This design was run with modified .lib files in place of the original ASAP7 PDK's. Gate delays, capacitances and power were changed (see the excerpt below), so these are not the results of the original ASAP7. The PDK's .lef, .gds and wire RC files are unchanged.

--- src/rtl/sp_inst_issuer.sv ---
// rtl/sp_inst_issuer.sv - fetches INST_NUM words from ROM, issues one per two cycles, then waits for retirement
// Optional DRAIN watchdog enabled by defining SP_ISSUE_TIMEOUT_EN.
module sp_inst_issuer #(
    parameter int INST_NUM = 16,
    parameter int TIMEOUT  = 1000
) (
    input  logic        clk,
    input  logic        rst_n,
    input  logic        start,
    input  logic [31:0] inst_addr,
    input  logic        out_valid,
    input  logic [31:0] rom_dout,
    output logic [11:0] rom_addr,
    output logic        in_valid,
    output logic [31:0] inst,
    output logic        busy,
    output logic        done,
    output logic [15:0] retired_cnt,
    output logic        err
);

    typedef enum logic [2:0] {IDLE, FETCH, ISSUE, DRAIN, FIN} state_t;

    localparam logic [15:0] NUM = 16'(INST_NUM);

    state_t      state, state_nxt;
    logic [15:0] issued_cnt;
    logic [31:0] inst_q;
    logic        active;
    logic        retire_ok;
    logic        retire_full;
    logic        timeout_hit;

    logic unused_addr_bits;
    assign unused_addr_bits = ^{inst_addr[31:14], inst_addr[1:0]};

    assign active      = (state == FETCH) || (state == ISSUE) || (state == DRAIN);
    assign retire_ok   = active && out_valid && (retired_cnt != NUM);
    // a retirement landing in this same cycle is enough to complete the drain
    assign retire_full = (retired_cnt == NUM) || (retire_ok && (retired_cnt + 16'd1 == NUM));

`ifdef SP_ISSUE_TIMEOUT_EN
    logic [31:0] drain_tmr;
    assign timeout_hit = (state == DRAIN) && !out_valid && (drain_tmr == 32'(TIMEOUT - 1));

    always_ff @(posedge clk or negedge rst_n) begin
        if (!rst_n)
            drain_tmr <= '0;
        else if (state != DRAIN || out_valid)
            drain_tmr <= '0;
        else
            drain_tmr <= drain_tmr + 32'd1;
    end
`else
    assign timeout_hit = 1'b0;
`endif

    assign in_valid = (state == ISSUE);
    assign inst     = in_valid ? rom_dout : inst_q;
    assign busy     = (state != IDLE);
    assign done     = (state == FIN);

    always_comb begin
        state_nxt = state;
        case (state)
            IDLE:  if (start) state_nxt = FETCH;
            FETCH: state_nxt = ISSUE;
            ISSUE: state_nxt = (issued_cnt + 16'd1 == NUM) ? DRAIN : FETCH;
            DRAIN: if (retire_full || timeout_hit) state_nxt = FIN;
            FIN:   state_nxt = IDLE;
            default: state_nxt = IDLE;
        endcase
    end

    always_ff @(posedge clk or negedge rst_n) begin
        if (!rst_n) begin
            state       <= IDLE;
            issued_cnt  <= '0;
            retired_cnt <= '0;
            err         <= 1'b0;
            rom_addr    <= '0;
            inst_q      <= '0;
        end else begin
            state <= state_nxt;
            if (state == IDLE && start) begin
                issued_cnt  <= '0;
                retired_cnt <= '0;
                err         <= 1'b0;
            end
            if (state == FETCH)
                rom_addr <= inst_addr[13:2];
            if (state == ISSUE) begin
                issued_cnt <= issued_cnt + 16'd1;
                inst_q     <= rom_dout;
            end
            if (active && out_valid) begin
                if (retired_cnt == NUM)
                    err <= 1'b1;
                else
                    retired_cnt <= retired_cnt + 16'd1;
            end
            if (timeout_hit && !retire_full)
                err <= 1'b1;
        end
    end

endmodule

--- config.mk ---
export PLATFORM = asap7
export DESIGN_NAME = sp_inst_issuer
export DESIGN_NICKNAME = d
export VERILOG_FILES = /design/src/rtl/sp_inst_issuer.sv
export SDC_FILE = /design/constraint.sdc
export NUM_CORES = 1
export LEC_CHECK = 0
export BC_NLDM_LIB_FILES = /design/modified/asap7sc7p5t_AO_RVT_FF_nldm_211120.lib /design/modified/asap7sc7p5t_INVBUF_RVT_FF_nldm_220122.lib /design/modified/asap7sc7p5t_OA_RVT_FF_nldm_211120.lib /design/modified/asap7sc7p5t_SIMPLE_RVT_FF_nldm_211120.lib /design/modified/asap7sc7p5t_SEQ_RVT_FF_nldm_220123.lib
export BUFFER_PORTS_ARGS = -buffer_cell BUFx2_ASAP7_75t_R
export CELL_PAD_IN_SITES_DETAIL_PLACEMENT = 1
export CELL_PAD_IN_SITES_GLOBAL_PLACEMENT = 2
export CORE_MARGIN = 0.75
export CORE_UTILIZATION = 35
export CORNER = BC
export DETAILED_ROUTE_END_ITERATION = 12
export GPL_ROUTABILITY_DRIVEN = 0
export GPL_TIMING_DRIVEN = 1
export PLACE_DENSITY = 0.84
export SYNTH_ARGS = -nofsm -noshare
export SYNTH_HDL_FRONTEND = slang
export SYNTH_SLANG_ARGS = --single-unit
--- constraint.sdc ---
# times in ps, capacitances in fF
create_clock -name clk -period 260 [get_ports clk]
set_input_delay 13 -clock clk [delete_from_list [all_inputs] [get_ports clk]]
set_output_delay 13 -clock clk [all_outputs]
set_load 2 [all_outputs]
--- asap7_excerpts/config.mk ---
# Some lines of asap7/config.mk
# The design's config.mk overrides what is set with ?=.
export DONT_USE_CELLS          = *x1p*_ASAP7* *xp*_ASAP7*
export DONT_USE_CELLS          += SDF* ICG*
export IO_PLACER_H             ?= M4
export IO_PLACER_V             ?= M5
export MIN_ROUTING_LAYER       ?= M2
export MIN_CLK_ROUTING_LAYER   ?= M4
export MAX_ROUTING_LAYER       ?= M7
--- asap7_excerpts/tech.lef ---
# Some lines of asap7/lef/asap7_tech_1x_201209.lef
LAYER M2
  TYPE ROUTING ;
  DIRECTION HORIZONTAL ;
  WIDTH 0.018 ;
  PITCH 0.045 0.036 ;
END M2
LAYER M3
  TYPE ROUTING ;
  DIRECTION VERTICAL ;
  PITCH 0.036 ;
  WIDTH 0.018 ;
END M3
LAYER M4
  TYPE ROUTING ;
  DIRECTION HORIZONTAL ;
  PITCH 0.048 ;
  WIDTH 0.024 ;
END M4
LAYER M5
  TYPE ROUTING ;
  DIRECTION VERTICAL ;
  PITCH 0.048 ;
  WIDTH 0.024 ;
END M5
LAYER M6
  TYPE ROUTING ;
  DIRECTION HORIZONTAL ;
  PITCH 0.064 ;
  WIDTH 0.032 ;
END M6
LAYER M7
  TYPE ROUTING ;
  DIRECTION VERTICAL ;
  PITCH 0.064 ;
  WIDTH 0.032 ;
  TYPE ROUTING ;
  DIRECTION VERTICAL ;
END M7
# Some lines of asap7/lef/asap7sc7p5t_28_R_1x_220121a.lef
SITE asap7sc7p5t
  CLASS CORE ;
  SIZE 0.054 BY 0.270 ;
END asap7sc7p5t
--- asap7_excerpts/setRC.tcl ---
# Some lines of asap7/setRC.tcl
# kohm/um and fF/um, for estimates until the routed wires are extracted.
set_layer_rc -layer M2 -resistance 4.62311E-02 -capacitance 1.84542E-01
set_layer_rc -layer M3 -resistance 3.63251E-02 -capacitance 1.53955E-01
set_layer_rc -layer M4 -resistance 2.03083E-02 -capacitance 1.89434E-01
set_layer_rc -layer M5 -resistance 1.93005E-02 -capacitance 1.71593E-01
set_layer_rc -layer M6 -resistance 1.18619E-02 -capacitance 1.76146E-01
set_layer_rc -layer M7 -resistance 1.25311E-02 -capacitance 1.47030E-01
set_wire_rc -signal -resistance 3.23151E-02 -capacitance 1.73323E-01
set_wire_rc -clock -resistance 5.13971E-02 -capacitance 1.44549E-01
--- asap7_excerpts/modified/cells.lib ---
/* modified .lib: these are not the original PDK's values */
/* Excerpt of the modified library that the flow read. It holds, for a selection of cell families,
   the type with the most total area after synthesis of the first run. Some cells of the worst setup
   path after layout of the first run are included. Some of that path's arcs have their delay table,
   with only the index points near the path's slews and loads. Where several tables fit an arc's
   edges, the slowest sets its delay; tables that set no delay on this path are left out. Further
   tables are examples, with their first few index points only. All files have the units and
   conditions of the first. Other cells, attributes and tables are omitted. */
/* /design/modified/asap7sc7p5t_AO_RVT_FF_nldm_211120.lib (modified) */
library (asap7sc7p5t_AO_RVT_FF_nldm_211120) {
  delay_model : table_lookup;
  capacitive_load_unit (1,ff);
  leakage_power_unit : "1pW";
  time_unit : "1ps";
  voltage_unit : "1V";
  nom_voltage : 0.77;
  lu_table_template (delay_template_7x7_x1) {
    variable_1 : input_net_transition;
    variable_2 : total_output_net_capacitance;
  }
  power_lut_template (power_template_7x7_x1) {
    variable_1 : input_transition_time;
    variable_2 : total_output_net_capacitance;
  }
  cell (AO21x1_ASAP7_75t_R) {
    area : 0.08748;
    leakage_power () {
      value : 35.2665;
    }
    pin (Y) {
      direction : output;
      function : "(A1 * A2) + (B)";
      timing () {
        related_pin : "A1";
        timing_sense : positive_unate;
        timing_type : combinational;
        cell_rise (delay_template_7x7_x1) {
          index_1 ("5, 10, 20");
          index_2 ("0.72, 1.44, 2.88");
          values ( \
            "8.12163, 9.6199, 12.3035", \
            "8.69992, 10.2006, 12.8807", \
            "9.65738, 11.1855, 13.8941" \
          );
        }
      }
      internal_power () {
        related_pin : "B";
        when : "(!A1 * !A2)";
        rise_power (power_template_7x7_x1) {
          index_1 ("5, 10");
          index_2 ("0.72, 1.44");
          values ( \
            "0.104633, 0.109555", \
            "0.0996089, 0.103659" \
          );
        }
      }
    }
    pin (A1) {
      direction : input;
      capacitance : 0.440206;
      rise_capacitance : 0.440206;
      fall_capacitance : 0.434234;
    }
    pin (A2) {
      direction : input;
      capacitance : 0.450263;
      rise_capacitance : 0.450263;
      fall_capacitance : 0.450141;
    }
    pin (B) {
      direction : input;
      capacitance : 0.450469;
      rise_capacitance : 0.445041;
      fall_capacitance : 0.450469;
    }
  }
}
/* /design/modified/asap7sc7p5t_INVBUF_RVT_FF_nldm_220122.lib (modified) */
library (asap7sc7p5t_INVBUF_RVT_FF_nldm_211120) {
  lu_table_template (delay_template_7x7_x1) {
    variable_1 : input_net_transition;
    variable_2 : total_output_net_capacitance;
  }
  cell (BUFx2_ASAP7_75t_R) {
    area : 0.0729;
    leakage_power () {
      value : 50.4476;
    }
    pin (Y) {
      direction : output;
      function : "A";
      timing () {
        related_pin : "A";
        timing_sense : positive_unate;
        timing_type : combinational;
        cell_rise (delay_template_7x7_x1) {
          index_1 ("5, 10, 20, 40");
          index_2 ("1.44, 2.88");
          values ( \
            "9.88141, 11.6623", \
            "11.0687, 12.8451", \
            "13.1729, 14.9382", \
            "16.0296, 17.8517" \
          );
        }
      }
    }
    pin (A) {
      direction : input;
      capacitance : 0.507797;
      rise_capacitance : 0.507797;
      fall_capacitance : 0.507501;
    }
  }
  cell (BUFx3_ASAP7_75t_R) {
    area : 0.08748;
    pin (Y) {
      direction : output;
      function : "A";
      timing () {
        related_pin : "A";
        timing_sense : positive_unate;
        timing_type : combinational;
        cell_fall (delay_template_7x7_x1) {
          index_1 ("20, 40");
          index_2 ("11.52, 23.04, 46.08");
          values ( \
            "20.0265, 27.0201, 40.7923", \
            "23.8205, 30.8473, 44.6267" \
          );
        }
      }
    }
    pin (A) {
      direction : input;
      capacitance : 0.610291;
      rise_capacitance : 0.610162;
      fall_capacitance : 0.610291;
    }
  }
  cell (INVx1_ASAP7_75t_R) {
    area : 0.04374;
    leakage_power () {
      value : 22.5052;
    }
    pin (Y) {
      direction : output;
      function : "!A";
      timing () {
        related_pin : "A";
        timing_sense : negative_unate;
        timing_type : combinational;
        cell_rise (delay_template_7x7_x1) {
          index_1 ("5, 10, 20");
          index_2 ("0.72, 1.44, 2.88");
          values ( \
            "5.71435, 7.88715, 12.1418", \
            "7.34051, 9.73738, 13.9729", \
            "9.64184, 12.8256, 17.8425" \
          );
        }
      }
    }
    pin (A) {
      direction : input;
      capacitance : 0.540136;
      rise_capacitance : 0.540106;
      fall_capacitance : 0.540136;
    }
  }
}
/* /design/modified/asap7sc7p5t_OA_RVT_FF_nldm_211120.lib (modified) */
library (asap7sc7p5t_OA_RVT_FF_nldm_211120) {
  lu_table_template (delay_template_7x7_x1) {
    variable_1 : input_net_transition;
    variable_2 : total_output_net_capacitance;
  }
  power_lut_template (power_template_7x7_x1) {
    variable_1 : input_transition_time;
    variable_2 : total_output_net_capacitance;
  }
  cell (OA21x2_ASAP7_75t_R) {
    area : 0.10206;
    leakage_power () {
      value : 40.2536;
    }
    pin (Y) {
      direction : output;
      function : "(A1 * B) + (A2 * B)";
      timing () {
        related_pin : "B";
        timing_sense : positive_unate;
        timing_type : combinational;
        when : "(A1 * !A2)";
        cell_rise (delay_template_7x7_x1) {
          index_1 ("10, 20, 40");
          index_2 ("1.44, 2.88, 5.76");
          values ( \
            "17.1387, 19.688, 24.067", \
            "18.9316, 21.4773, 25.8598", \
            "21.713, 24.3251, 28.7729" \
          );
        }
      }
      internal_power () {
        related_pin : "B";
        when : "(!A1 * A2)";
        rise_power (power_template_7x7_x1) {
          index_1 ("5, 10, 20");
          index_2 ("1.44, 2.88");
          values ( \
            "0.201201, 0.210512", \
            "0.195734, 0.204427", \
            "0.191327, 0.197547" \
          );
        }
      }
    }
    pin (A1) {
      direction : input;
      capacitance : 0.439033;
      rise_capacitance : 0.433185;
      fall_capacitance : 0.439033;
    }
    pin (A2) {
      direction : input;
      capacitance : 0.460428;
      rise_capacitance : 0.460428;
      fall_capacitance : 0.460379;
    }
    pin (B) {
      direction : input;
      capacitance : 0.451788;
      rise_capacitance : 0.451788;
      fall_capacitance : 0.446769;
    }
  }
}
/* /design/modified/asap7sc7p5t_SIMPLE_RVT_FF_nldm_211120.lib (modified) */
library (asap7sc7p5t_SIMPLE_RVT_FF_nldm_250407) {
  lu_table_template (delay_template_7x7) {
    variable_1 : input_net_transition;
    variable_2 : total_output_net_capacitance;
  }
  cell (AND3x1_ASAP7_75t_R) {
    area : 0.08748;
    cell_leakage_power : 24.5033;
    leakage_power () {
      value : 24.5033;
    }
    pin (Y) {
      direction : output;
      function : "(A * B * C)";
      timing () {
        related_pin : "A";
        timing_sense : positive_unate;
        timing_type : combinational;
        cell_rise (delay_template_7x7) {
          index_1 ("5, 10");
          index_2 ("0.72, 1.44");
          values ( \
            "10.5827, 12.3027", \
            "11.4264, 13.1368" \
          );
        }
      }
    }
    pin (A) {
      direction : input;
      capacitance : 0.503058;
      rise_capacitance : 0.502365;
      fall_capacitance : 0.503058;
    }
    pin (B) {
      direction : input;
      capacitance : 0.471584;
      rise_capacitance : 0.471584;
      fall_capacitance : 0.462983;
    }
    pin (C) {
      direction : input;
      capacitance : 0.496971;
      rise_capacitance : 0.496971;
      fall_capacitance : 0.487778;
    }
  }
  cell (NAND2x1_ASAP7_75t_R) {
    area : 0.08748;
    cell_leakage_power : 54.0369;
    leakage_power () {
      value : 54.0369;
    }
    pin (Y) {
      direction : output;
      function : "(!A) + (!B)";
      timing () {
        related_pin : "B";
        timing_sense : negative_unate;
        timing_type : combinational;
        cell_rise (delay_template_7x7) {
          index_1 ("20, 40, 80");
          index_2 ("0.72, 1.44");
          values ( \
            "10.5485, 13.482", \
            "13.9962, 17.8395", \
            "19.1621, 24.2227" \
          );
        }
        cell_fall (delay_template_7x7) {
          index_1 ("40, 80, 160");
          index_2 ("2.88, 5.76, 11.52");
          values ( \
            "18.26, 26.637, 39.686", \
            "22.6448, 33.8503, 50.8484", \
            "27.3138, 42.3084, 64.9801" \
          );
        }
      }
    }
    pin (A) {
      direction : input;
      capacitance : 0.787655;
      rise_capacitance : 0.787655;
      fall_capacitance : 0.763076;
    }
    pin (B) {
      direction : input;
      capacitance : 0.788801;
      rise_capacitance : 0.787626;
      fall_capacitance : 0.788801;
    }
  }
  cell (NOR2x1_ASAP7_75t_R) {
    area : 0.08748;
    cell_leakage_power : 24.3126;
    leakage_power () {
      value : 24.3126;
    }
    pin (Y) {
      direction : output;
      function : "(!A * !B)";
      timing () {
        related_pin : "A";
        timing_sense : negative_unate;
        timing_type : combinational;
        cell_rise (delay_template_7x7) {
          index_1 ("5, 10");
          index_2 ("0.72, 1.44, 2.88");
          values ( \
            "7.34494, 9.38989, 13.3896", \
            "8.66425, 10.7745, 14.7941" \
          );
        }
      }
    }
    pin (A) {
      direction : input;
      capacitance : 0.838869;
      rise_capacitance : 0.810618;
      fall_capacitance : 0.838869;
    }
    pin (B) {
      direction : input;
      capacitance : 0.850226;
      rise_capacitance : 0.850226;
      fall_capacitance : 0.848717;
    }
  }
  cell (OR2x2_ASAP7_75t_R) {
    area : 0.08748;
    pin (Y) {
      direction : output;
      function : "(A) + (B)";
      timing () {
        related_pin : "B";
        timing_sense : positive_unate;
        timing_type : combinational;
        cell_fall (delay_template_7x7) {
          index_1 ("10, 20, 40");
          index_2 ("2.88, 5.76, 11.52");
          values ( \
            "15.7305, 18.9282, 24.5583", \
            "18.0826, 21.2876, 26.929", \
            "21.7484, 25.0123, 30.7334" \
          );
        }
      }
    }
    pin (A) {
      direction : input;
      capacitance : 0.465036;
      rise_capacitance : 0.454824;
      fall_capacitance : 0.465036;
    }
    pin (B) {
      direction : input;
      capacitance : 0.463354;
      rise_capacitance : 0.463354;
      fall_capacitance : 0.462892;
    }
  }
  cell (OR4x1_ASAP7_75t_R) {
    area : 0.10206;
    cell_leakage_power : 33.4621;
    leakage_power () {
      value : 33.4621;
    }
    pin (Y) {
      direction : output;
      function : "(A) + (B) + (C) + (D)";
    }
    pin (A) {
      direction : input;
      capacitance : 0.532113;
      rise_capacitance : 0.532113;
      fall_capacitance : 0.530858;
    }
    pin (B) {
      direction : input;
      capacitance : 0.497052;
      rise_capacitance : 0.487737;
      fall_capacitance : 0.497052;
    }
    pin (C) {
      direction : input;
      capacitance : 0.495991;
      rise_capacitance : 0.485729;
      fall_capacitance : 0.495991;
    }
    pin (D) {
      direction : input;
      capacitance : 0.510659;
      rise_capacitance : 0.499503;
      fall_capacitance : 0.510659;
    }
  }
  cell (TIEHIx1_ASAP7_75t_R) {
    area : 0.04374;
    cell_leakage_power : 0.484314;
    leakage_power () {
      value : 0.484314;
    }
    pin (H) {
      direction : output;
      function : "1";
    }
  }
  cell (XNOR2x2_ASAP7_75t_R) {
    area : 0.16038;
    cell_leakage_power : 61.746;
    leakage_power () {
      value : 61.746;
    }
    pin (Y) {
      direction : output;
      function : "(A * B) + (!A * !B)";
      timing () {
        related_pin : "A";
        timing_sense : non_unate;
        timing_type : combinational;
        cell_rise (delay_template_7x7) {
          index_1 ("5, 10, 20");
          index_2 ("1.44, 2.88");
          values ( \
            "21.9794, 24.3829", \
            "23.2041, 25.6133", \
            "25.3477, 27.7538" \
          );
        }
      }
    }
    pin (A) {
      direction : input;
      capacitance : 0.963194;
      rise_capacitance : 0.957489;
      fall_capacitance : 0.963194;
    }
    pin (B) {
      direction : input;
      capacitance : 0.902763;
      rise_capacitance : 0.902763;
      fall_capacitance : 0.817213;
    }
  }
}
/* /design/modified/asap7sc7p5t_SEQ_RVT_FF_nldm_220123.lib (modified) */
library (asap7sc7p5t_SEQ_RVT_FF_nldm_220123) {
  lu_table_template (delay_template_7x7) {
    variable_1 : input_net_transition;
    variable_2 : total_output_net_capacitance;
  }
  power_lut_template (passive_power_template_7x1) {
    variable_1 : input_transition_time;
  }
  cell (DFFASRHQNx1_ASAP7_75t_R) {
    area : 0.37908;
    leakage_power () {
      value : 91.5221;
    }
    pin (QN) {
      direction : output;
      function : "IQN";
      timing () {
        related_pin : "CLK";
        timing_sense : non_unate;
        timing_type : rising_edge;
        cell_rise (delay_template_7x7) {
          index_1 ("10, 20");
          index_2 ("2.88, 5.76");
          values ( \
            "54.5301, 65.5607", \
            "57.6169, 68.6509" \
          );
        }
      }
    }
    pin (CLK) {
      direction : input;
      capacitance : 0.488057;
      rise_capacitance : 0.488057;
      fall_capacitance : 0.487869;
      internal_power () {
        when : "(!D * !RESETN * !SETN * !QN)";
        rise_power (passive_power_template_7x1) {
          index_1 ("5, 10");
          values ( \
            "0.404745, 0.398889" \
          );
        }
      }
    }
    pin (D) {
      direction : input;
      capacitance : 0.604726;
      rise_capacitance : 0.604726;
      fall_capacitance : 0.601896;
    }
    pin (RESETN) {
      direction : input;
      capacitance : 0.778822;
      rise_capacitance : 0.778822;
      fall_capacitance : 0.776294;
    }
    pin (SETN) {
      direction : input;
      capacitance : 1.12953;
      rise_capacitance : 1.12725;
      fall_capacitance : 1.12953;
    }
    ff (IQN,IQNN) {
      clear : "!SETN";
      clocked_on : "CLK";
      next_state : "!D";
      preset : "!RESETN";
    }
  }
}
Results with the modified .lib:
Use of the excerpt's cells after synthesis of the first run
instances and area
  cell              count  total area (µm²)
  DFFASRHQNx1       80     30.326
  OA21x2            47     4.797
  AO21x1            44     3.849
  NAND2x1           38     3.324
  NOR2x1            25     2.187
  INVx1             44     1.925
  BUFx2             21     1.531
  AND3x1            13     1.137
  OR4x1             11     1.123
  XNOR2x2           5      0.802
  OR2x2             8      0.700
  BUFx3             3      0.262
  TIEHIx1           1      0.044
  other types (20)  73     8.398
  all cells         413    60.405

Worst setup path after layout of the first run, arc by arc
Loads are pin plus wire capacitance. Wire resistance can move a delay away from a plain table lookup.

start of the path
  path kind = reg-to-output
  launch clock arrival = 35.6 ps

arcs
  cell         timing arc  edges         wire delay to the input (ps)  input transition (ps)  load (fF)  arc delay (ps)
  DFFASRHQNx1  CLK -> QN   rise -> rise  0.0                           15.0                   4.21       60.8
  NAND2x1      B -> Y      rise -> fall  0.8                           41.6                   3.17       19.2
  OR2x2        B -> Y      fall -> fall  0.1                           26.0                   8.05       23.8
  BUFx3        A -> Y      fall -> fall  0.2                           21.1                   32.26      27.5
  NAND2x1      B -> Y      fall -> rise  8.8                           55.3                   0.66       15.6
  OA21x2       B -> Y      rise -> rise  0.1                           16.9                   1.94       19.2
  BUFx2        A -> Y      rise -> rise  0.2                           11.4                   2.57       12.6

at the end point
  data arrival time = 224.9 ps
  required time = 247.0 ps
  setup slack = 22.1 ps

Results with the modified .lib:
==> report_table.html, run 1 <==
<table>
<tr><th>Metric</th><th>Value</th></tr>
<tr><th colspan="2">Worst setup path</th></tr>
<tr><td>Critical path buffer and inverter count</td><td>2</td></tr>
<tr><td>Path type of the worst setup path</td><td>register to primary output</td></tr>
<tr><td>Launch point of the worst reg-to-reg path</td><td>retired_cnt[6]</td></tr>
<tr><td>Depth of the worst register-to-register path</td><td>6</td></tr>
<tr><td>Data required time at the worst endpoint</td><td>247 ps</td></tr>
<tr><td>Worst R2R Setup Slack</td><td>44 ps</td></tr>
<tr><td>Critical Path End Type</td><td>primary output</td></tr>
<tr><td>Crit path DAT</td><td>225 ps</td></tr>
<tr><td>Cell Chain, Critical Path</td><td>NAND2x1 &gt; OR2x2 &gt; BUFx3 &gt; NAND2x1 &gt; OA21x2 &gt; BUFx2</td></tr>
<tr><td>Cell type group with the largest total delay on the critical path</td><td>flip-flops</td></tr>
<tr><td>Largest fanout on the critical path</td><td>43</td></tr>
<tr><td>Most frequent cell on the critical path</td><td>NAND2x1_ASAP7_75t_R</td></tr>
<tr><td>Slowest stage delay, CP</td><td>61 ps</td></tr>
<tr><td>CP max stage cell</td><td>DFFASRHQNx1_ASAP7_75t_R</td></tr>
<tr><td>Type of element launching the critical path</td><td>register</td></tr>
<tr><td>End of the worst register-to-register path</td><td>state[2]</td></tr>
<tr><th colspan="2">Global route</th></tr>
<tr><td>Global-route usage over all layers</td><td>8.716%</td></tr>
<tr><td>Vias in the first global route</td><td>4,931</td></tr>
<tr><td>Maximum number of pins on one net before global-route repair</td><td>66</td></tr>
<tr><td>Wire length of the first global-routing pass</td><td>2384 um</td></tr>
<tr><td>GRT overflow</td><td>0</td></tr>
<tr><th colspan="2">Final layout</th></tr>
<tr><td>Number of nets in the final layout</td><td>773</td></tr>
<tr><td>Share of layout cells above drive strength 1</td><td>45.21%</td></tr>
<tr><td>Count of antenna diodes in the layout</td><td>0</td></tr>
<tr><td>Post-Layout Inst Area</td><td>83.03 sq um</td></tr>
<tr><td>Final cell utilization of the core</td><td>48.83%</td></tr>
<tr><td>Area delta synth-&gt;final</td><td>37.46%</td></tr>
<tr><th colspan="2">CTS</th></tr>
<tr><td>Cts bufs inserted</td><td>9</td></tr>
<tr><td>Worst-skew pair later-pin latency</td><td>36 ps</td></tr>
<tr><td>Clock Sinks</td><td>80</td></tr>
<tr><td>Clk slew on worst S/H paths</td><td>15 ps</td></tr>
<tr><td>Clock root buffer master</td><td>BUFx4_ASAP7_75t_R</td></tr>
<tr><td>Number of resized instances in the post-cts repair step</td><td>0</td></tr>
<tr><td>Bufs on Longest Clock Path</td><td>2</td></tr>
<tr><td>Hold buffer count at CTS</td><td>107</td></tr>
<tr><td>Clock tree from TritonCTS</td><td>built</td></tr>
<tr><td>Post-CTS setup buffers</td><td>0</td></tr>
<tr><td># H-tree levels</td><td>3</td></tr>
<tr><th colspan="2">Timing</th></tr>
<tr><td>Final Skew</td><td>2.189 ps</td></tr>
<tr><td>Post-route clock period utilization</td><td>91.49%</td></tr>
<tr><td>Transition time at the pin with the least slew margin</td><td>164.3 ps</td></tr>
<tr><td>Final number of hold-violating endpoints</td><td>0</td></tr>
<tr><td>Setup repair after global routing missed its margin</td><td>no</td></tr>
<tr><td>Max Transition Viols Final</td><td>0</td></tr>
<tr><td>Worst path setup slack after routing</td><td>22.12 ps</td></tr>
<tr><td>Post-layout min period</td><td>237.9 ps</td></tr>
<tr><td>Highest attainable clock frequency</td><td>4204 MHz</td></tr>
<tr><td>Max transition margin</td><td>48.64%</td></tr>
<tr><td>Final setup violation count</td><td>0</td></tr>
<tr><td>Total Neg Setup Slack</td><td>0 ps</td></tr>
<tr><th colspan="2">Synth</th></tr>
<tr><td>Share of the yosys chip area belonging to registers</td><td>50.21%</td></tr>
<tr><td>Unique masters post-synth</td><td>33</td></tr>
<tr><td>Ys async rst share</td><td>100.0%</td></tr>
<tr><td>Average footprint of a synthesized cell</td><td>0.1463 sq um</td></tr>
<tr><td>Yosys synthesis warning count</td><td>1</td></tr>
<tr><td>Gate count after technology mapping</td><td>413</td></tr>
<tr><td>Top_reg_cell synth</td><td>DFFASRHQNx1_ASAP7_75t_R</td></tr>
<tr><td>Number of storage elements in the synthesis netlist</td><td>80</td></tr>
<tr><td>Total standard cell area after synthesis</td><td>60.41 sq um</td></tr>
<tr><th colspan="2">Status</th></tr>
<tr><td>Outcome</td><td>completed</td></tr>
<tr><th colspan="2">Placed design</th></tr>
<tr><td>Setup Slack @ Placement</td><td>48.06 ps</td></tr>
<tr><td>Total of buffers placed on input and output ports</td><td>111</td></tr>
<tr><td>Area post-placement</td><td>73.51 sq um</td></tr>
<tr><td>Detailed Place HPWL</td><td>985.1 um</td></tr>
<tr><th colspan="2">Run</th></tr>
<tr><td>Max cap viols</td><td>0</td></tr>
<tr><th colspan="2">Power</th></tr>
<tr><td>Leak pwr</td><td>20.43 nW</td></tr>
<tr><td>Power Total</td><td>0.002288 W</td></tr>
<tr><td>Power per cell area</td><td>27,550 nW/um^2</td></tr>
<tr><td>Maximum vdd drop</td><td>5280 uV</td></tr>
<tr><th colspan="2">Die</th></tr>
<tr><td>Boundary pin count</td><td>132</td></tr>
<tr><td>Core Box Area</td><td>170.1 sq um</td></tr>
<tr><td>Starting density of the core</td><td>35.52%</td></tr>
<tr><td>Count of standard-cell rows</td><td>48</td></tr>
<tr><td>DIE HEIGHT</td><td>14.64 um</td></tr>
<tr><td>Horizontal die dimension</td><td>14.64 um</td></tr>
<tr><td>Die Outline Area</td><td>214.2 sq um</td></tr>
<tr><th colspan="2">Route</th></tr>
<tr><td>Drc violations</td><td>0</td></tr>
<tr><td>Via-per-instance ratio</td><td>6.272</td></tr>
<tr><td>Total Routed Length</td><td>1493 um</td></tr>
<tr><td>Routed wire length per instance</td><td>1.852 um</td></tr>
<tr><td>Vias post-DR</td><td>5,055</td></tr>
<tr><td>Post-detailed-route count of antenna-violating nets</td><td>0</td></tr>
<tr><td>1st-iter DRT viols</td><td>116</td></tr>
<tr><td>Drt first pass iters</td><td>2</td></tr>
<tr><th colspan="2">Worst hold path</th></tr>
<tr><td>Origin of the worst min-delay path</td><td>inst_addr[10]</td></tr>
<tr><td>Cells on Worst Hold Path</td><td>3</td></tr>
<tr><td>Hold Path End</td><td>rom_addr[8]</td></tr>
<tr><td>Worst min path class</td><td>input pin to register</td></tr>
</table>
-- worst max path at each step --
stage                         from  endpoint  slack (ps)  cells past startpoint
floorplan           retired_cnt[6]  state[2]          62                      6
global placement    retired_cnt[6]  state[2]          48                      6
detailed placement  retired_cnt[6]  state[2]          48                      6
CTS                       state[0]  inst[10]          25                      6
global route              state[0]   inst[1]           9                      6
finish                    state[0]   inst[1]          22                      6
-- area by class of cell --
class	instances	area, sq um
Inverter	44	1.925
Fill cell	1223	87.03
Tap cell	96	2.799
Clock inverter	6	0.6124
Sequential cell	80	30.33
Multi-Input combinational cell	262	26.03
Clock buffer	10	1.035
Timing Repair Buffer	228	16.81
Tie cell	80	3.499
-- kinds of logic (layout without fill, tap and decap cells) --
family | after synthesis | after routing | share of synthesized area, %
AND/OR/NAND/NOR | 134 | 134 | 20.81
AO/OA/AOI/OAI | 121 | 121 | 20.42
flip-flops | 80 | 80 | 50.21
buffers and inverters | 70 | 288 | 6.638
XOR/XNOR | 7 | 7 | 1.859
other | 1 | 80 | 0.07241
-- through the flow --
stage	hold slack (ps)	cells
floorplan	-6.270	492
global placement	11.31	682
detailed placement	10.88	682
CTS	0.3746	805
global route	0.3532	806
finish	2.165	806
-- state kept, by name, indices dropped and copies added, names as in the netlist --
register,cells
inst_q,32
err,1
rom_addr,12
state,3
retired_cnt,16
issued_cnt,16
-- tightest hold or removal path: stages --
cell and delay [ps]:
BUFx2_ASAP7_75t_R 8, OR4x1_ASAP7_75t_R 19, OA21x2_ASAP7_75t_R 12
-- cells in the mapped netlist, types with 2 or more instances --
library cell	instances	share of area [%]
DFFASRHQNx1_ASAP7_75t_R	80	50
OA21x2_ASAP7_75t_R	47	7.9
AO21x1_ASAP7_75t_R	44	6.4
INVx1_ASAP7_75t_R	44	3.2
NAND2x1_ASAP7_75t_R	38	5.5
NOR2x1_ASAP7_75t_R	25	3.6
BUFx2_ASAP7_75t_R	21	2.5
OAI21x1_ASAP7_75t_R	16	3.1
AND3x1_ASAP7_75t_R	13	1.9
OR3x1_ASAP7_75t_R	12	1.7
OR4x1_ASAP7_75t_R	11	1.9
OR2x2_ASAP7_75t_R	8	1.2
AND4x1_ASAP7_75t_R	6	1.0
AND2x2_ASAP7_75t_R	5	0.72
OR4x2_ASAP7_75t_R	5	0.97
XNOR2x2_ASAP7_75t_R	5	1.3
AO32x1_ASAP7_75t_R	4	0.77
AOI21x1_ASAP7_75t_R	3	0.58
BUFx3_ASAP7_75t_R	3	0.43
OAI22x1_ASAP7_75t_R	3	0.72
OR5x1_ASAP7_75t_R	3	0.58
AND5x1_ASAP7_75t_R	2	0.39
BUFx6f_ASAP7_75t_R	2	0.48
NOR3x1_ASAP7_75t_R	2	0.53
OA211x2_ASAP7_75t_R	2	0.39
XOR2x2_ASAP7_75t_R	2	0.53
-- routing by layer --
metal / routed length (um) / GRT usage, % / up-vias
M5: 52 / 2.945 / 0
M2: 589 / 19.54 / 2813
M6: 0 / 0 / 0
M7: 0 / 0 / -
M1: - / - / 1903
M3: 741 / 18.03 / 279
M4: 109 / 2.000 / 60
-- power by group --
part | internal [W] | switching [W]
clock network | 0.0000862 | 0.000173
logic | 0.000531 | 0.000608
registers | 0.000789 | 0.000100
-- placed cells by master (no fill, tap or decap), types with 2 or more instances in the layout --
| cell | n |
|---|---|
| NAND2x1_ASAP7_75t_R | 38 |
| INVx6_ASAP7_75t_R | 3 |
| OAI22x1_ASAP7_75t_R | 3 |
| AND5x1_ASAP7_75t_R | 2 |
| OR4x2_ASAP7_75t_R | 5 |
| OR4x1_ASAP7_75t_R | 11 |
| BUFx3_ASAP7_75t_R | 8 |
| AO32x1_ASAP7_75t_R | 4 |
| BUFx2_ASAP7_75t_R | 219 |
| OR2x2_ASAP7_75t_R | 8 |
| OR3x1_ASAP7_75t_R | 12 |
| NOR3x1_ASAP7_75t_R | 2 |
| AND4x1_ASAP7_75t_R | 6 |
| OR5x1_ASAP7_75t_R | 3 |
| AO21x1_ASAP7_75t_R | 44 |
| AND2x2_ASAP7_75t_R | 5 |
| XOR2x2_ASAP7_75t_R | 2 |
| AND3x1_ASAP7_75t_R | 13 |
| OA21x2_ASAP7_75t_R | 47 |
| OAI21x1_ASAP7_75t_R | 16 |
| NOR2x1_ASAP7_75t_R | 25 |
| DFFASRHQNx1_ASAP7_75t_R | 80 |
| TIEHIx1_ASAP7_75t_R | 80 |
| BUFx4_ASAP7_75t_R | 9 |
| AOI21x1_ASAP7_75t_R | 3 |
| INVx1_ASAP7_75t_R | 44 |
| XNOR2x2_ASAP7_75t_R | 5 |
| OA211x2_ASAP7_75t_R | 2 |
No activity file was read; power rests on OpenSTA's default activity.
==> run 2, diff against run 1 <==
Settings changed: CORE_MARGIN 0.75 to 1.2, CORE_UTILIZATION 35 to 25, HOLD_SLACK_MARGIN from default to 15.0, PLACE_DENSITY 0.84 to 0.65.
Results with the modified .lib:
==> run 2 against run 1 <==
Final cell count grew 14%. Clock-buffer cell count rose by 1. Clock skew grew 1.2 ps. First-iteration DRC count shrank 47%. Via count grew 7.6%. Maximum frequency down 0.44%. Setup slack got worse by 1.0 ps. Sequential share of layout area decreased by 2.9 points. Routed wire length rose by 19%. Cell area up 8.5%. Utilization shrank 11 points. Largest power group unchanged.
==> report_table.html, run 2 (synthesis results as in run 1) <==
<table>
<tr><th>Metric</th><th>Value</th></tr>
<tr><th colspan="2">CTS</th></tr>
<tr><td>Clock Sinks</td><td>80 (unchanged)</td></tr>
<tr><td>Clock tree from TritonCTS</td><td>built (unchanged)</td></tr>
<tr><td>Worst-skew pair later-pin latency</td><td>37 ps (was 36 ps)</td></tr>
<tr><td>Clk slew on worst S/H paths</td><td>14 ps (was 15 ps)</td></tr>
<tr><td>Bufs on Longest Clock Path</td><td>2 (unchanged)</td></tr>
<tr><td># H-tree levels</td><td>3 (unchanged)</td></tr>
<tr><td>Clock root buffer master</td><td>BUFx4_ASAP7_75t_R (unchanged)</td></tr>
<tr><td>Cts bufs inserted</td><td>9 (unchanged)</td></tr>
<tr><th colspan="2">Final layout</th></tr>
<tr><td>Area taken by flip-flops and latches</td><td>30.33 sq um (unchanged)</td></tr>
<tr><td>Number of flip-flops under the largest register name</td><td>32 (unchanged)</td></tr>
<tr><td>Area delta synth-&gt;final</td><td>49.12% (was 37.46%)</td></tr>
<tr><td>Share of layout cells above drive strength 1</td><td>51.44% (was 45.21%)</td></tr>
<tr><td>Registers with the highest flip-flop counts</td><td>inst_q x32, issued_cnt x16, retired_cnt x16 (unchanged)</td></tr>
<tr><td>Count of antenna diodes in the layout</td><td>0 (unchanged)</td></tr>
<tr><td>Combined area of the multi-input logic cells</td><td>26.03 sq um (unchanged)</td></tr>
<tr><td>Number of nets in the final layout</td><td>866 (was 773)</td></tr>
<tr><td>Register with the most flip-flops</td><td>inst_q (unchanged)</td></tr>
<tr><td>Most common library cell in the layout ignoring fill and taps</td><td>BUFx2_ASAP7_75t_R (unchanged)</td></tr>
<tr><td>Fillcell total</td><td>1,534 (was 1,223)</td></tr>
<tr><td>Highest-count cells in the layout ignoring fill and taps</td><td>BUFx2_ASAP7_75t_R, DFFASRHQNx1_ASAP7_75t_R, TIEHIx1_ASAP7_75t_R (unchanged)</td></tr>
<tr><th colspan="2">Route</th></tr>
<tr><td>Drt first pass iters</td><td>3 (was 2)</td></tr>
<tr><td>Total Routed Length</td><td>1778 um (was 1493 um)</td></tr>
<tr><td>Via-per-instance ratio</td><td>5.943 (was 6.272)</td></tr>
<tr><td>Routed wire length per instance</td><td>1.943 um (was 1.852 um)</td></tr>
<tr><td>Drc violations</td><td>0 (unchanged)</td></tr>
<tr><td>M2 Routed Length</td><td>713 um (was 589 um)</td></tr>
<tr><td>Routed wire length on M4</td><td>129 um (was 109 um)</td></tr>
<tr><td>Routed M3 length</td><td>887 um (was 741 um)</td></tr>
<tr><td>1st-iter DRT viols</td><td>61 (was 116)</td></tr>
<tr><td>Vias post-DR</td><td>5,438 (was 5,055)</td></tr>
<tr><td>Post-detailed-route count of antenna-violating nets</td><td>0 (unchanged)</td></tr>
<tr><th colspan="2">Worst setup path</th></tr>
<tr><td>Data required time at the worst endpoint</td><td>247 ps (about the same)</td></tr>
<tr><td>Crit path DAT</td><td>226 ps (was 225 ps)</td></tr>
<tr><td>Type of element launching the critical path</td><td>register (unchanged)</td></tr>
<tr><td>Critical path buffer and inverter count</td><td>2 (unchanged)</td></tr>
<tr><td>Critical path origin</td><td>state[0] (unchanged)</td></tr>
<tr><td>Critical Path End Type</td><td>primary output (unchanged)</td></tr>
<tr><td>Slowest stage delay, CP</td><td>61 ps (about the same)</td></tr>
<tr><td>Worst R2R Setup Slack</td><td>48 ps (was 44 ps)</td></tr>
<tr><td>Critical Path Stages</td><td>6 (unchanged)</td></tr>
<tr><td>Cell type group with the largest total delay on the critical path</td><td>simple AND/OR/NAND/NOR gates (was flip-flops)</td></tr>
<tr><td>Depth of the worst register-to-register path</td><td>6 (unchanged)</td></tr>
<tr><td>CP max stage cell</td><td>DFFASRHQNx1_ASAP7_75t_R (unchanged)</td></tr>
<tr><td>Path type of the worst setup path</td><td>register to primary output (unchanged)</td></tr>
<tr><td>Cell Chain, Critical Path</td><td>NAND2x1 &gt; OR2x2 &gt; BUFx3 &gt; NAND2x1 &gt; OA21x2 &gt; BUFx2 (unchanged)</td></tr>
<tr><td>End of the worst register-to-register path</td><td>state[2] (unchanged)</td></tr>
<tr><td>Most frequent cell on the critical path</td><td>NAND2x1_ASAP7_75t_R (unchanged)</td></tr>
<tr><td>Critical path capture point</td><td>inst[27] (was inst[1])</td></tr>
<tr><td>Largest fanout on the critical path</td><td>37 (was 43)</td></tr>
<tr><td>Launch point of the worst reg-to-reg path</td><td>retired_cnt[4] (was retired_cnt[6])</td></tr>
<tr><th colspan="2">Timing</th></tr>
<tr><td>Max transition margin</td><td>46.01% (was 48.64%)</td></tr>
<tr><td>Max Transition Viols Final</td><td>0 (unchanged)</td></tr>
<tr><td>Post-layout min period</td><td>238.9 ps (was 237.9 ps)</td></tr>
<tr><td>Transition time at the pin with the least slew margin</td><td>172.8 ps (was 164.3 ps)</td></tr>
<tr><td>Setup repair after global routing missed its margin</td><td>no (unchanged)</td></tr>
<tr><td>Highest attainable clock frequency</td><td>4185 MHz (was 4204 MHz)</td></tr>
<tr><td>Total Neg Setup Slack</td><td>0 ps (unchanged)</td></tr>
<tr><td>Final Skew</td><td>3.417 ps (was 2.189 ps)</td></tr>
<tr><td>Min Hold Slack</td><td>17.97 ps (was 2.165 ps)</td></tr>
<tr><td>Final number of hold-violating endpoints</td><td>0 (unchanged)</td></tr>
<tr><td>Post-route clock period utilization</td><td>91.89% (was 91.49%)</td></tr>
<tr><td>Final setup violation count</td><td>0 (unchanged)</td></tr>
<tr><td>Worst path setup slack after routing</td><td>21.07 ps (was 22.12 ps)</td></tr>
<tr><th colspan="2">Die</th></tr>
<tr><td>Die Outline Area</td><td>322.0 sq um (was 214.2 sq um)</td></tr>
<tr><td>Horizontal die dimension</td><td>17.94 um (was 14.64 um)</td></tr>
<tr><td>Starting density of the core</td><td>25.33% (was 35.52%)</td></tr>
<tr><td>Count of standard-cell rows</td><td>57 (was 48)</td></tr>
<tr><td>DIE HEIGHT</td><td>17.94 um (was 14.64 um)</td></tr>
<tr><td>Boundary pin count</td><td>132 (unchanged)</td></tr>
<tr><td>Core Box Area</td><td>238.5 sq um (was 170.1 sq um)</td></tr>
<tr><th colspan="2">Global route</th></tr>
<tr><td>GRT overflow</td><td>0 (unchanged)</td></tr>
<tr><td>Vias in the first global route</td><td>5,171 (was 4,931)</td></tr>
<tr><td>Maximum number of pins on one net before global-route repair</td><td>54 (was 66)</td></tr>
<tr><td>Global-route usage over all layers</td><td>6.185% (was 8.716%)</td></tr>
<tr><td>Wire length of the first global-routing pass</td><td>2621 um (was 2384 um)</td></tr>
<tr><th colspan="2">Power</th></tr>
<tr><td>Leak pwr</td><td>22.87 nW (was 20.43 nW)</td></tr>
<tr><td>Power per cell area</td><td>26,690 nW/um^2 (was 27,550 nW/um^2)</td></tr>
<tr><td>Maximum vdd drop</td><td>8389 uV (was 5280 uV)</td></tr>
<tr><th colspan="2">Status</th></tr>
<tr><td>Outcome</td><td>completed (unchanged)</td></tr>
<tr><th colspan="2">Run</th></tr>
<tr><td>Max cap viols</td><td>0 (unchanged)</td></tr>
<tr><th colspan="2">Placed design</th></tr>
<tr><td>Setup Slack @ Placement</td><td>51.15 ps (was 48.06 ps)</td></tr>
<tr><td>Total of buffers placed on input and output ports</td><td>111 (unchanged)</td></tr>
<tr><td>Detailed Place HPWL</td><td>1079 um (was 985.1 um)</td></tr>
<tr><th colspan="2">Worst hold path</th></tr>
<tr><td>Worst min path class</td><td>input pin to register (unchanged)</td></tr>
<tr><td>Origin of the worst min-delay path</td><td>rom_dout[24] (was inst_addr[10])</td></tr>
<tr><td>Cells on Worst Hold Path</td><td>6 (was 3)</td></tr>
</table>
[run 2: metal layers]
layer	global-route usage [%]	share of wire [%]
M2	14.65	40
M3	12.24	50
M4	1.318	7.3
M5	2.042	2.7
M6	0	0
M7	0	0
[run 2: where the power goes]
group / switching, W / leakage (nW) / internal [W] / total [W]
sequential: 0.0000951 / 4.31 / 0.000790 / 0.000885
combinational: 0.000659 / 18.0 / 0.000621 / 0.00128
clock: 0.000160 / 0.605 / 0.0000788 / 0.000239
total: 0.000914 / 22.9 / 0.00149 / 0.00240
[run 2: timing repair]
| action | CTS | global route |
|---|---|---|
| gates resized for setup | 0 | 0 |
| endpoints found under the setup margin | 0 | 7 |
| hold buffers | 145 | 54 |
| endpoints found under the hold margin | 113 | 43 |
| setup buffers | 0 | 2 |
[run 2: layout make-up]
cell class | count | share of cell area, %
multi-input cells | 262 | 28.89
tie cells | 80 | 3.885
flip-flops and latches | 80 | 33.67
well taps | 114 | 3.691
clock buffers | 11 | 1.182
repair buffers | 321 | 26.22
inverters | 44 | 2.137
clock inverters | 3 | 0.3237
[run 2: through the flow]
step	util (%)	cells	total power (W)	area, sq um
after floorplan	-	492	0.001674	63.86
final	37.77	915	0.002404	90.08
after CTS	36.04	859	0.002378	85.96
after global routing	37.77	915	0.002510	90.08
after detailed placement	31.04	700	0.001966	74.04
after global placement	31.04	700	0.001950	74.04
[run 2: worst min path at each step]
stage | endpoint
floorplan | err
global placement | rom_addr[4]
detailed placement | rom_addr[5]
CTS | rom_addr[11]
global route | inst_q[29]
finish | inst_q[24]
[run 2: worst register-to-register path, stage by stage, from the launching register on]
cell and delay [ps]:
DFFASRHQNx1_ASAP7_75t_R 60, OR5x1_ASAP7_75t_R 34, OR4x1_ASAP7_75t_R 31, XNOR2x2_ASAP7_75t_R 26
AND4x1_ASAP7_75t_R 17, AO21x1_ASAP7_75t_R 11, AND4x2_ASAP7_75t_R 17
==> run 3, diff against run 2 <==
Settings changed: ABC_AREA from default to 1, PLACE_DENSITY 0.65 to 0.64.
Results with the modified .lib:
==> run 3 against run 2 <==
Synthesized cell count increased by 11%. Highest routed layer unchanged. Routed wire length increased by 6.3%. Cell area increased by 6.2%. Clock-buffer cell count decreased by 2. Sequential share of layout area decreased by 2.0 points. Sequential power decreased by 9.5%. Global-route usage decreased by 0.26 points. Final cell count increased by 5.7%. Register-to-register slack improved by 19 ps. Non-clock buffer count increased by 14. Critical path depth unchanged.
==> report_table.html, run 3 <==
<table>
<tr><th>Metric</th><th>Value</th></tr>
<tr><th colspan="2">Timing</th></tr>
<tr><td>Max transition margin</td><td>69.19% (was 46.01%)</td></tr>
<tr><td>Final number of hold-violating endpoints</td><td>0 (unchanged)</td></tr>
<tr><td>Setup repair after global routing missed its margin</td><td>no (unchanged)</td></tr>
<tr><td>Final setup violation count</td><td>0 (unchanged)</td></tr>
<tr><td>Transition time at the pin with the least slew margin</td><td>98.61 ps (was 172.8 ps)</td></tr>
<tr><td>Total Neg Setup Slack</td><td>0 ps (unchanged)</td></tr>
<tr><td>Post-route clock period utilization</td><td>92.97% (was 91.89%)</td></tr>
<tr><td>Post-layout min period</td><td>241.7 ps (was 238.9 ps)</td></tr>
<tr><td>Max Transition Viols Final</td><td>0 (unchanged)</td></tr>
<tr><td>Highest attainable clock frequency</td><td>4137 MHz (was 4185 MHz)</td></tr>
<tr><td>Final Skew</td><td>3.284 ps (was 3.417 ps)</td></tr>
<tr><th colspan="2">Worst setup path</th></tr>
<tr><td>Slowest stage delay, CP</td><td>60 ps (was 61 ps)</td></tr>
<tr><td>Data required time at the worst endpoint</td><td>247 ps (about the same)</td></tr>
<tr><td>Critical Path End Type</td><td>primary output (unchanged)</td></tr>
<tr><td>Cell type group with the largest total delay on the critical path</td><td>flip-flops (was simple AND/OR/NAND/NOR gates)</td></tr>
<tr><td>Path type of the worst setup path</td><td>register to primary output (unchanged)</td></tr>
<tr><td>Largest fanout on the critical path</td><td>46 (was 37)</td></tr>
<tr><td>Crit path DAT</td><td>229 ps (was 226 ps)</td></tr>
<tr><td>Cell Chain, Critical Path</td><td>INVx2 &gt; AND3x1 &gt; BUFx6f &gt; NOR2x1 &gt; AO21x1 &gt; BUFx2 (was NAND2x1 &gt; OR2x2 &gt; BUFx3 &gt; NAND2x1 &gt; OA21x2 &gt; BUFx2)</td></tr>
<tr><td>CP max stage cell</td><td>DFFASRHQNx1_ASAP7_75t_R (unchanged)</td></tr>
<tr><td>Critical path buffer and inverter count</td><td>3 (was 2)</td></tr>
<tr><td>Type of element launching the critical path</td><td>register (unchanged)</td></tr>
<tr><th colspan="2">Final layout</th></tr>
<tr><td>Most common library cell in the layout ignoring fill and taps</td><td>BUFx2_ASAP7_75t_R (unchanged)</td></tr>
<tr><td>Post-Layout Inst Area</td><td>95.64 sq um (was 90.08 sq um)</td></tr>
<tr><td>Number of flip-flops under the largest register name</td><td>32 (unchanged)</td></tr>
<tr><td>Number of nets in the final layout</td><td>912 (was 866)</td></tr>
<tr><td>Register with the most flip-flops</td><td>inst_q (unchanged)</td></tr>
<tr><td>Registers with the highest flip-flop counts</td><td>inst_q x32, issued_cnt x16, retired_cnt x16 (unchanged)</td></tr>
<tr><td>Share of layout cells above drive strength 1</td><td>49.35% (was 51.44%)</td></tr>
<tr><td>Fillcell total</td><td>1,611 (was 1,534)</td></tr>
<tr><td>Highest-count cells in the layout ignoring fill and taps</td><td>BUFx2_ASAP7_75t_R, DFFASRHQNx1_ASAP7_75t_R, TIEHIx1_ASAP7_75t_R (unchanged)</td></tr>
<tr><td>Count of antenna diodes in the layout</td><td>0 (unchanged)</td></tr>
<tr><td>Area delta synth-&gt;final</td><td>47.02% (was 49.12%)</td></tr>
<tr><th colspan="2">Global route</th></tr>
<tr><td>Maximum number of pins on one net before global-route repair</td><td>47 (was 54)</td></tr>
<tr><td>Vias in the first global route</td><td>5,427 (was 5,171)</td></tr>
<tr><td>GRT overflow</td><td>0 (unchanged)</td></tr>
<tr><td>Global-route usage over all layers</td><td>5.921% (was 6.185%)</td></tr>
<tr><td>Wire length of the first global-routing pass</td><td>2675 um (was 2621 um)</td></tr>
<tr><th colspan="2">CTS</th></tr>
<tr><td>Hold buffer count at CTS</td><td>151 (was 145)</td></tr>
<tr><td>Cts bufs inserted</td><td>9 (unchanged)</td></tr>
<tr><td>Worst-skew pair later-pin latency</td><td>37 ps (about the same)</td></tr>
<tr><td>Clock Sinks</td><td>80 (unchanged)</td></tr>
<tr><td>Bufs on Longest Clock Path</td><td>2 (unchanged)</td></tr>
<tr><td># H-tree levels</td><td>3 (unchanged)</td></tr>
<tr><td>Number of resized instances in the post-cts repair step</td><td>0 (unchanged)</td></tr>
<tr><td>Post-CTS setup buffers</td><td>0 (unchanged)</td></tr>
<tr><td>Clk slew on worst S/H paths</td><td>16 ps (was 14 ps)</td></tr>
<tr><td>Clock root buffer master</td><td>BUFx4_ASAP7_75t_R (unchanged)</td></tr>
<tr><td>Clock tree from TritonCTS</td><td>built (unchanged)</td></tr>
<tr><th colspan="2">Synth</th></tr>
<tr><td>Yosys synthesis warning count</td><td>1 (unchanged)</td></tr>
<tr><td>Number of storage elements in the synthesis netlist</td><td>80 (unchanged)</td></tr>
<tr><td>Largest area contributor in the synthesized netlist</td><td>DFFASRHQNx1_ASAP7_75t_R (unchanged)</td></tr>
<tr><td>Top post-synthesis cells by count</td><td>DFFASRHQNx1_ASAP7_75t_R, NOR2x1_ASAP7_75t_R, AO21x1_ASAP7_75t_R (was DFFASRHQNx1_ASAP7_75t_R, OA21x2_ASAP7_75t_R, AO21x1_ASAP7_75t_R, INVx1_ASAP7_75t_R, NAND2x1_ASAP7_75t_R)</td></tr>
<tr><td>Share of the yosys chip area belonging to registers</td><td>46.62% (was 50.21%)</td></tr>
<tr><td>Top_reg_cell synth</td><td>DFFASRHQNx1_ASAP7_75t_R (unchanged)</td></tr>
<tr><td>Ys async rst share</td><td>100.0% (unchanged)</td></tr>
<tr><td>Total standard cell area after synthesis</td><td>65.06 sq um (was 60.41 sq um)</td></tr>
<tr><td>Average footprint of a synthesized cell</td><td>0.1420 sq um (was 0.1463 sq um)</td></tr>
<tr><td>Top cells by area in the synthesized netlist</td><td>DFFASRHQNx1_ASAP7_75t_R, NOR2x1_ASAP7_75t_R, AO21x1_ASAP7_75t_R (was DFFASRHQNx1_ASAP7_75t_R, OA21x2_ASAP7_75t_R, AO21x1_ASAP7_75t_R)</td></tr>
<tr><td>Library cell with the highest instance count after synthesis</td><td>DFFASRHQNx1_ASAP7_75t_R (unchanged)</td></tr>
<tr><td>Gate count after technology mapping</td><td>458 (was 413)</td></tr>
<tr><td>Post-synth top area share</td><td>46.62% (was 50.21%)</td></tr>
<tr><td>Unique masters post-synth</td><td>29 (was 33)</td></tr>
<tr><th colspan="2">Power</th></tr>
<tr><td>Power Total</td><td>0.002140 W (was 0.002404 W)</td></tr>
<tr><td>Power per cell area</td><td>22,370 nW/um^2 (was 26,690 nW/um^2)</td></tr>
<tr><td>Maximum vdd drop</td><td>9711 uV (was 8389 uV)</td></tr>
<tr><td>Leak pwr</td><td>24.20 nW (was 22.87 nW)</td></tr>
<tr><th colspan="2">Placed design</th></tr>
<tr><td>Area post-placement</td><td>77.43 sq um (was 74.04 sq um)</td></tr>
<tr><td>Detailed Place HPWL</td><td>1164 um (was 1079 um)</td></tr>
<tr><td>Total of buffers placed on input and output ports</td><td>111 (unchanged)</td></tr>
<tr><th colspan="2">Die</th></tr>
<tr><td>Core Box Area</td><td>255.5 sq um (was 238.5 sq um)</td></tr>
<tr><td>Boundary pin count</td><td>132 (unchanged)</td></tr>
<tr><td>Horizontal die dimension</td><td>18.53 um (was 17.94 um)</td></tr>
<tr><td>DIE HEIGHT</td><td>18.53 um (was 17.94 um)</td></tr>
<tr><td>Starting density of the core</td><td>25.46% (was 25.33%)</td></tr>
<tr><td>Die Outline Area</td><td>343.4 sq um (was 322.0 sq um)</td></tr>
<tr><td>Count of standard-cell rows</td><td>59 (was 57)</td></tr>
<tr><th colspan="2">Route</th></tr>
<tr><td>Post-detailed-route count of antenna-violating nets</td><td>0 (unchanged)</td></tr>
<tr><td>Routed wire length on M4</td><td>131 um (was 129 um)</td></tr>
<tr><td>Total Routed Length</td><td>1890 um (was 1778 um)</td></tr>
<tr><td>Drc violations</td><td>0 (unchanged)</td></tr>
<tr><td>Routed M3 length</td><td>990 um (was 887 um)</td></tr>
<tr><td>Via-per-instance ratio</td><td>5.769 (was 5.943)</td></tr>
<tr><td>Routed wire length per instance</td><td>1.954 um (was 1.943 um)</td></tr>
<tr><td>Drt first pass iters</td><td>4 (was 3)</td></tr>
<tr><td>Vias post-DR</td><td>5,579 (was 5,438)</td></tr>
<tr><td>1st-iter DRT viols</td><td>72 (was 61)</td></tr>
<tr><td>M2 Routed Length</td><td>680 um (was 713 um)</td></tr>
<tr><th colspan="2">Worst hold path</th></tr>
<tr><td>Worst min path class</td><td>input pin to register (unchanged)</td></tr>
<tr><th colspan="2">Run</th></tr>
<tr><td>Max cap viols</td><td>0 (unchanged)</td></tr>
<tr><th colspan="2">Status</th></tr>
<tr><td>Outcome</td><td>completed (unchanged)</td></tr>
</table>
[run 3: cell families (layout without fill, tap and decap cells)]
group,count (synthesis),count (layout),share of synthesized area [%]
buffers and inverters,105,417,9.547
AND/OR/NAND/NOR,153,153,22.75
XOR/XNOR,2,2,0.4931
flip-flops,80,80,46.62
other,1,80,0.06723
AO/OA/AOI/OAI,117,117,20.53
[run 3: cell type report]
type	instances	area [sq um]	share of cell area, %
sequential	80	30.33	31.71
multi-input combinational	272	28.47	29.77
timing repair buffer	335	24.58	25.70
tie	80	3.499	3.659
tap	118	3.441	3.598
inverter	66	3.222	3.369
clock inverter	7	1.181	1.235
clock buffer	9	0.9185	0.9604
[run 3: worst register-to-register path, delay by kind of cell (launching register included)]
family,cells,stage delay (ps)
compound gates,1,13
flops,1,60
simple gates,2,64
buf+inv,3,54
[run 3: path summary, 6_finish.rpt]
check                         startpoint            end  slack, ps  cells after the start
min in group asynchronous          rst_n    rom_addr[1]         20                      6
max in group asynchronous          rst_n     inst_q[23]        210                      6
hold / removal              rom_dout[18]     inst_q[18]         16                      6
setup / recovery                state[1]       inst[25]         18                      6
setup reg to reg                state[1]     inst_q[26]         67                      6
hold reg to reg            issued_cnt[8]  issued_cnt[8]         48                      2
[run 3: where the power goes]
part | switching [W] | internal, W
combinational | 0.000586 | 0.000486
clock | 0.000184 | 0.0000834
sequential | 0.0000823 | 0.000718
total | 0.000852 | 0.00129
[run 3: per-layer routing]
layer  up-vias  track usage [%]  share of wire [%]
M7           -                0                  0
M5           0            1.654                4.7
M6           0                0                  0
M2        3045            12.59                 36
M4          72            1.779                6.9
M3         277            12.71                 52
M1        2185                -                  -
[run 3: stage by stage]
stage / cells / hold WS (ps) / utilization [%] / setup WS, ps
2_1_floorplan: 537 / -6.270 / - / 92.60
3_3_place_gp: 730 / 19.14 / 30.31 / 79.02
3_5_place_dp: 730 / 18.97 / 30.31 / 75.46
4_1_cts: 897 / 3.318 / 35.44 / 33.55
5_1_grt: 967 / 14.72 / 37.44 / 11.12
6_report: 967 / 16.05 / 37.44 / 18.28
